<file path="src/rtl/mc_pkg.sv">
// Shared types and constants for the multicycle execute unit.
package mc_pkg;

    typedef enum logic [2:0] {
        ALU_ADD = 3'd0,
        ALU_SUB = 3'd1,
        ALU_AND = 3'd2,
        ALU_OR  = 3'd3,
        ALU_XOR = 3'd4,
        ALU_SLT = 3'd5,
        ALU_SLL = 3'd6,
        ALU_SRL = 3'd7
    } alu_op_e;

    typedef enum logic [1:0] {
        SRCA_PC    = 2'd0,
        SRCA_OLDPC = 2'd1,
        SRCA_RS1   = 2'd2,
        SRCA_ZERO  = 2'd3
    } srca_e;

    typedef enum logic [1:0] {
        SRCB_RS2  = 2'd0,
        SRCB_IMM  = 2'd1,
        SRCB_FOUR = 2'd2,
        SRCB_ZERO = 2'd3
    } srcb_e;

    typedef enum logic [1:0] {
        IDLE = 2'd0,
        READ = 2'd1,
        EXEC = 2'd2,
        WB   = 2'd3
    } state_e;

    // Increment used for PC+4 style operations.
    localparam int CONST_FOUR = 4;

endpackage

</file>
<file path="src/rtl/mc_alu.sv">
// Combinational ALU: eight operations, shift amounts masked to log2(XLEN) bits.
module mc_alu
    import mc_pkg::*;
#(
    parameter int XLEN = 32
) (
    input  logic [XLEN-1:0] a,
    input  logic [XLEN-1:0] b,
    input  alu_op_e         op,
    output logic [XLEN-1:0] result,
    output logic            zero
);

    localparam int SHW = $clog2(XLEN);

    logic [SHW-1:0] shamt;
    logic           less;

    assign shamt = b[SHW-1:0];
    assign less  = $signed(a) < $signed(b);

    // Select the operation result.
    always_comb begin
        // NOTE: default assigned first so no path through the case infers a latch.
        result = '0;
        case (op)
            ALU_ADD: result = a + b;
            ALU_SUB: result = a - b;
            ALU_AND: result = a & b;
            ALU_OR:  result = a | b;
            ALU_XOR: result = a ^ b;
            ALU_SLT: result = {{(XLEN-1){1'b0}}, less};
            ALU_SLL: result = a << shamt;
            ALU_SRL: result = a >> shamt;
            default: result = '0;
        endcase
    end

    assign zero = (result == '0);

endmodule

</file>
<file path="src/rtl/mc_exec_unit.sv">
// Self-sequencing execute unit: command latch, register file, operand muxes,
// ALU and write-back, driven by a READ/EXEC/WB FSM with a 3-cycle latency.
module mc_exec_unit
    import mc_pkg::*;
#(
    parameter  int XLEN  = 32,
    parameter  int NREG  = 32,
    parameter  int IMM_W = 12,
    localparam int RW    = $clog2(NREG)
) (
    input  logic             clk,
    input  logic             reset,
    input  logic             cmd_valid,
    output logic             cmd_ready,
    input  logic [RW-1:0]    cmd_rs1,
    input  logic [RW-1:0]    cmd_rs2,
    input  logic [RW-1:0]    cmd_rd,
    input  logic [IMM_W-1:0] cmd_imm,
    input  logic [1:0]       cmd_srca,
    input  logic [1:0]       cmd_srcb,
    input  logic [2:0]       cmd_aluop,
    input  logic             cmd_we,
    input  logic [XLEN-1:0]  pc_in,
    input  logic [XLEN-1:0]  oldpc_in,
    output logic             rsp_valid,
    input  logic             rsp_ready,
    output logic [XLEN-1:0]  rsp_result,
    output logic             rsp_zero
);

    state_e            state, state_next;
    logic              exec_done;   // second EXEC cycle: ALU result is being committed

    logic [RW-1:0]     rs1_q, rs2_q, rd_q;
    logic [IMM_W-1:0]  imm_q;
    srca_e             srca_q;
    srcb_e             srcb_q;
    alu_op_e           op_q;
    logic              we_q;
    logic [XLEN-1:0]   pc_q, oldpc_q;

    logic [XLEN-1:0]   regs [NREG];
    logic [XLEN-1:0]   rs1_data, rs2_data, imm_ext;
    logic [XLEN-1:0]   a_data, b_data, op_a, op_b, src_a, src_b;
    logic [XLEN-1:0]   r_q, alu_result;
    logic              z_q, alu_zero, wb_write;

    // State register plus the EXEC sub-cycle flag.
    always_ff @(posedge clk or posedge reset) begin
        if (reset) begin
            state     <= IDLE;
            exec_done <= 1'b0;
        end else begin
            // NOTE: sequential state uses <= so every flop samples pre-edge values.
            state     <= state_next;
            exec_done <= (state == EXEC) && !exec_done;
        end
    end

    // Next-state and handshake outputs.
    always_comb begin
        state_next = state;
        cmd_ready  = 1'b0;
        rsp_valid  = 1'b0;
        case (state)
            IDLE: begin
                cmd_ready = 1'b1;
                if (cmd_valid) state_next = READ;
            end
            READ: state_next = EXEC;
            EXEC: if (exec_done) state_next = WB;
            WB: begin
                rsp_valid = 1'b1;
                if (rsp_ready) state_next = IDLE;
            end
            default: state_next = IDLE;
        endcase
    end

    // Capture the command and PC values at accept; ignored afterwards.
    always_ff @(posedge clk or posedge reset) begin
        if (reset) begin
            rs1_q   <= '0;
            rs2_q   <= '0;
            rd_q    <= '0;
            imm_q   <= '0;
            srca_q  <= SRCA_PC;
            srcb_q  <= SRCB_RS2;
            op_q    <= ALU_ADD;
            we_q    <= 1'b0;
            pc_q    <= '0;
            oldpc_q <= '0;
        end else if (state == IDLE && cmd_valid) begin
            rs1_q   <= cmd_rs1;
            rs2_q   <= cmd_rs2;
            rd_q    <= cmd_rd;
            imm_q   <= cmd_imm;
            srca_q  <= srca_e'(cmd_srca);
            srcb_q  <= srcb_e'(cmd_srcb);
            op_q    <= alu_op_e'(cmd_aluop);
            we_q    <= cmd_we;
            pc_q    <= pc_in;
            oldpc_q <= oldpc_in;
        end
    end

    assign rs1_data = (rs1_q == '0) ? '0 : regs[rs1_q];
    assign rs2_data = (rs2_q == '0) ? '0 : regs[rs2_q];
    assign imm_ext  = XLEN'($signed(imm_q));

    // Operand selection from the latched source codes.
    always_comb begin
        src_a = '0;
        src_b = '0;
        case (srca_q)
            SRCA_PC:    src_a = pc_q;
            SRCA_OLDPC: src_a = oldpc_q;
            SRCA_RS1:   src_a = a_data;
            default:    src_a = '0;
        endcase
        case (srcb_q)
            SRCB_RS2:  src_b = b_data;
            SRCB_IMM:  src_b = imm_ext;
            SRCB_FOUR: src_b = XLEN'(CONST_FOUR);
            default:   src_b = '0;
        endcase
    end

    mc_alu #(.XLEN(XLEN)) u_alu (
        .a      (op_a),
        .b      (op_b),
        .op     (op_q),
        .result (alu_result),
        .zero   (alu_zero)
    );

    // Datapath pipeline: register read, muxed operands, then result/zero on WB entry.
    always_ff @(posedge clk or posedge reset) begin
        if (reset) begin
            a_data <= '0;
            b_data <= '0;
            op_a   <= '0;
            op_b   <= '0;
            r_q    <= '0;
            z_q    <= 1'b1;
        end else if (state == READ) begin
            a_data <= rs1_data;
            b_data <= rs2_data;
        end else if (state == EXEC && !exec_done) begin
            op_a   <= src_a;
            op_b   <= src_b;
        end else if (state == EXEC && exec_done) begin
            r_q    <= alu_result;
            z_q    <= alu_zero;
        end
    end

    assign wb_write = (state == EXEC) && exec_done && we_q && (rd_q != '0);

    // Register file: one write per command, committed on the edge that enters WB.
    always_ff @(posedge clk or posedge reset) begin
        if (reset) begin
            // NOTE: the array is reset because a reset must leave every register reading 0.
            for (int i = 0; i < NREG; i++) regs[i] <= '0;
        end else if (wb_write) begin
            regs[rd_q] <= alu_result;
        end
    end

    assign rsp_result = r_q;
    assign rsp_zero   = z_q;

endmodule

</file>
<file path="config.mk">
export PLATFORM = ihp-sg13g2
export DESIGN_NAME = mc_exec_unit
export DESIGN_NICKNAME = d
export VERILOG_FILES = /design/src/rtl/mc_pkg.sv /design/src/rtl/mc_alu.sv /design/src/rtl/mc_exec_unit.sv
export SDC_FILE = /design/constraint.sdc
export NUM_CORES = 2
export LEC_CHECK = 0
export BUFFER_PORTS_ARGS = -buffer_cell sg13g2_buf_2
export CORE_UTILIZATION = 26
export DETAILED_ROUTE_END_ITERATION = 8
export PLACE_DENSITY = 0.49
export RECOVER_POWER = 100
export SLEW_MARGIN = 15
export SYNTH_ARGS = -nofsm -noshare
export SYNTH_HDL_FRONTEND = slang
export SYNTH_SLANG_ARGS = --single-unit
</file>
<file path="constraint.sdc">
create_clock -name clk -period 51.1 [get_ports clk]
set_input_delay 0 -clock clk [delete_from_list [all_inputs] [get_ports clk]]
set_output_delay 0 -clock clk [all_outputs]
set_load 0.05 [all_outputs]
</file>
==> results.sh <==
export IMPL_overflow=0
export IMPL_r2r_setup_slack_ns=46.05
export IMPL_avgSynthCellArea_um2=19.3
export IMPL_clkLatencyLatePin_ns=0.45
export IMPL_min_period_over_period=0.0989
export IMPL_yosys_register_bits=1255
export IMPL_core_area_um2=501000
export IMPL_antenna_found_initial=2
export IMPL_fin_crit_ns=5.05
export IMPL_slew_violations=0
export IMPL_viasPerCell=7.60
export IMPL_reg2reg_depth=18
export IMPL_layout_cells_non_filler=7592
export IMPL_die_h_um=745
export IMPL_vias=57678
export IMPL_numPlacedInstances=7213
export IMPL_timing_setup_tns_ns=0
export IMPL_clockRootBuffer="buf_16"
export IMPL_io_buffers=137
export IMPL_drv_fanout=1
export IMPL_die_x_um=745
export IMPL_wire_per_inst_um=48.4
export IMPL_crit_fanout=8
export IMPL_hp_class="in2reg"
export IMPL_nWellTaps=0
export IMPL_hpwl_um=288000
export IMPL_htreeDepth=5
export IMPL_post_cts_setup_buffer_count=0
export IMPL_synth_cell_types=39
export IMPL_setup_viol=0
export IMPL_yosysWarnings=1
export IMPL_wl_um=367000
export IMPL_route_detailed_drc=0
export IMPL_grt_pass1_wl_um=517000
export IMPL_fin_util=0.290
export IMPL_design_area_um2=145000
export IMPL_rows=187
export IMPL_fill_cells=32708
export IMPL_worst_path_most_repeated_cell="and4_1"
export IMPL_first_pass_iters=5
export IMPL_cts_inserted_buffers=206
export IMPL_initial_core_util=0.261
export IMPL_drive_gt1_frac=0.0443
export IMPL_mappedNetlistArea_um2=131000
export IMPL_cap_violations=0
export IMPL_worst_ep_arrival_time_ns=5.34
export IMPL_relSlewSlack=0.454
export IMPL_slowest_stage="nor4_1"
export IMPL_fin_nets=7692
export IMPL_synth_main_ff_cell="dfrbpq_1"
export IMPL_violations="fanout limit"
export IMPL_cts_buffer_depth=4
export IMPL_regToRegEndpoint="rsp_zero"
export IMPL_regToRegStartpoint="op_b[1]"
export IMPL_synth_nets=6911
export IMPL_max_slew_worst_pin_slew_ns=1.37
export IMPL_grt_max_degree=17
export IMPL_clock_sinks=1255
export IMPL_pin_count=138
export IMPL_min_from="pc_in[18]"
export IMPL_path_cells="buf_1 -> buf_1 -> buf_1 -> buf_1 -> buf_1 -> mux2_1 -> mux2_1 -> mux2_1 -> a221oi_1 -> nand4_1 -> nor4_1 -> and4_1 -> and4_1 -> and4_1 -> and4_1 -> and4_1 -> and4_1 -> a22oi_1"
export IMPL_dpl_instance_area_um2=133000
export IMPL_status="finished with violations"
export IMPL_worstHoldPathCells=3
export IMPL_hold_viol_final=0
export IMPL_clk_pin_slew_ns=0.03
export IMPL_clock_fmax_mhz=198
export IMPL_peakVddDrop_mv=0.616
export IMPL_ys_seq_area_frac=0.469
export IMPL_power_density_nw_per_um2=35.2
export IMPL_syn_to_final_growth_pct=10.9
export IMPL_finalPower_mw=5.12
export IMPL_drt_iter0_markers=3746
export IMPL_postRouteAntennaNets=0
export IMPL_globalRouteTotalUtil=0.0824
export IMPL_cp_slowest_stage_delay_ns=1.12
export IMPL_path_class="reg2reg"
export IMPL_grt_pass1_vias=59048
export IMPL_cp_end_kind="flip-flop"
export IMPL_finClkSkew_ns=0.0185
export IMPL_die_area_um2=555000
export IMPL_grt_setup_unrepaired="false"
export IMPL_cp_start_kind="flip-flop"
export IMPL_place_gp_congestion=0.508
export IMPL_synth_cells=6808
export IMPL_whs_endpoint="pc_q[18]"
export IMPL_p_leak_nw=23100
export IMPL_tritoncts="built"
export IMPL_crit_required_ns=51.38
==> per-stage QoR <==
step / setup slack (ns) / hold slack [ns]
final: 46.05 / 0.126
after global routing: 45.87 / -0.00458
after CTS: 46.19 / 0.000666
after detailed placement: 46.23 / 0.149
after global placement: 46.33 / 0.158
after floorplan: 29.90 / 0.0749
==> critical path, delay by kind of cell, from the launching register on <==
kind	cells	cell delay, ns
AOI/OAI and AO/OA	2	0.27
muxes	3	0.54
and+or+nand+nor	8	2.73
DFF	1	0.24
buffers and inverters	5	1.13
==> worst max-delay path by stage <==
stage,from,endpoint,slack [ns],cells after the start
final,op_b[1],rsp_zero,46.05,18
after CTS,op_b[1],rsp_zero,46.19,18
after floorplan,reset,a_data[0],29.90,1
after global routing,op_b[1],rsp_zero,45.87,18
after detailed placement,op_b[1],rsp_zero,46.23,18
after global placement,op_b[1],rsp_zero,46.33,18
==> timing repair <==
| action | in CTS | in global routing |
|---|---|---|
| hold endpoints to repair | 103 | 17 |
| hold buffers | 151 | 17 |
| gates resized for setup | 0 | 0 |
==> power by group <==
part	total (mW)	switching, mW	internal [mW]
logic	2.20	1.19	1.02
registers	1.98	0.190	1.79
clock network	0.936	0.319	0.595
total	5.12	1.70	3.40
==> cell usage after synthesis, types with 54 or more instances <==
cell / count / area (um^2)
nand3_1: 54 / 490
a22oi_1: 214 / 2320
nor2_1: 991 / 7190
mux2_1: 364 / 6600
buf_2: 82 / 744
nor2b_1: 61 / 553
buf_1: 690 / 5010
nand2_1: 351 / 2550
inv_1: 216 / 1180
nand2b_1: 82 / 744
dfrbpq_1: 1255 / 61500
and2_1: 57 / 517
o21ai_1: 363 / 3290
mux4_1: 615 / 23400
a21oi_1: 943 / 8550
a221oi_1: 86 / 1250
==> kinds of logic after synthesis <==
family                    Yosys count  synth area share
DFF                              1255             0.469
and+or+nand+nor                  1794             0.109
buffers and inverters            1056            0.0627
AOI/OAI and AO/OA                1685             0.126
xor gates and xnor gates           39           0.00432
muxes                             979             0.229
==> routing by layer <==
layer	global-route usage	wire length, um
Metal5	0.000248	524
Metal4	0.00255	12400
Metal3	0.142	174000
Metal2	0.189	181000
==> placed cells by master, fill, tap and decap left out, drive strengths merged <==
cell | netlist | final
or3 | 17 | 17
nand2b | 83 | 83
and4 | 20 | 20
and3 | 10 | 10
dfrbpq | 1255 | 1255
buf | 838 | 1452
or4 | 6 | 6
dlygate4sd3 | 0 | 168
a22oi | 214 | 214
nand4 | 24 | 24
nor2 | 995 | 995
nand3 | 54 | 54
nand2 | 351 | 351
a221oi | 86 | 86
and2 | 57 | 57
antennanp | 0 | 1
nor2b | 62 | 62
inv | 218 | 219
xor2 | 18 | 18
mux2 | 364 | 364
nor3 | 41 | 41
or2 | 37 | 37
xnor2 | 21 | 21
o21ai | 363 | 363
nand3b | 13 | 13
a21o | 42 | 42
nor4 | 24 | 24
a21oi | 980 | 980
mux4 | 615 | 615
==> cell type report <==
class	instances	area [um^2]	area share
multi-input cells	4497	61200	0.421
flip-flops and latches	1255	61500	0.423
repair buffers	1411	11900	0.0822
clock buffers	209	9480	0.0652
diodes	1	5.44	0.0000374
clock inverters	1	5.44	0.0000374
inverters	218	1190	0.00819
==> registers in the layout, indices dropped and copies added, names as in the netlist, 12 cells and up <==
signal and cells:
a_data 32, b_data 32, imm_q 12, oldpc_q 32, op_a 32, op_b 32, pc_q 32, regs 992
rsp_result 32
Power figures use the tool's default switching activity.
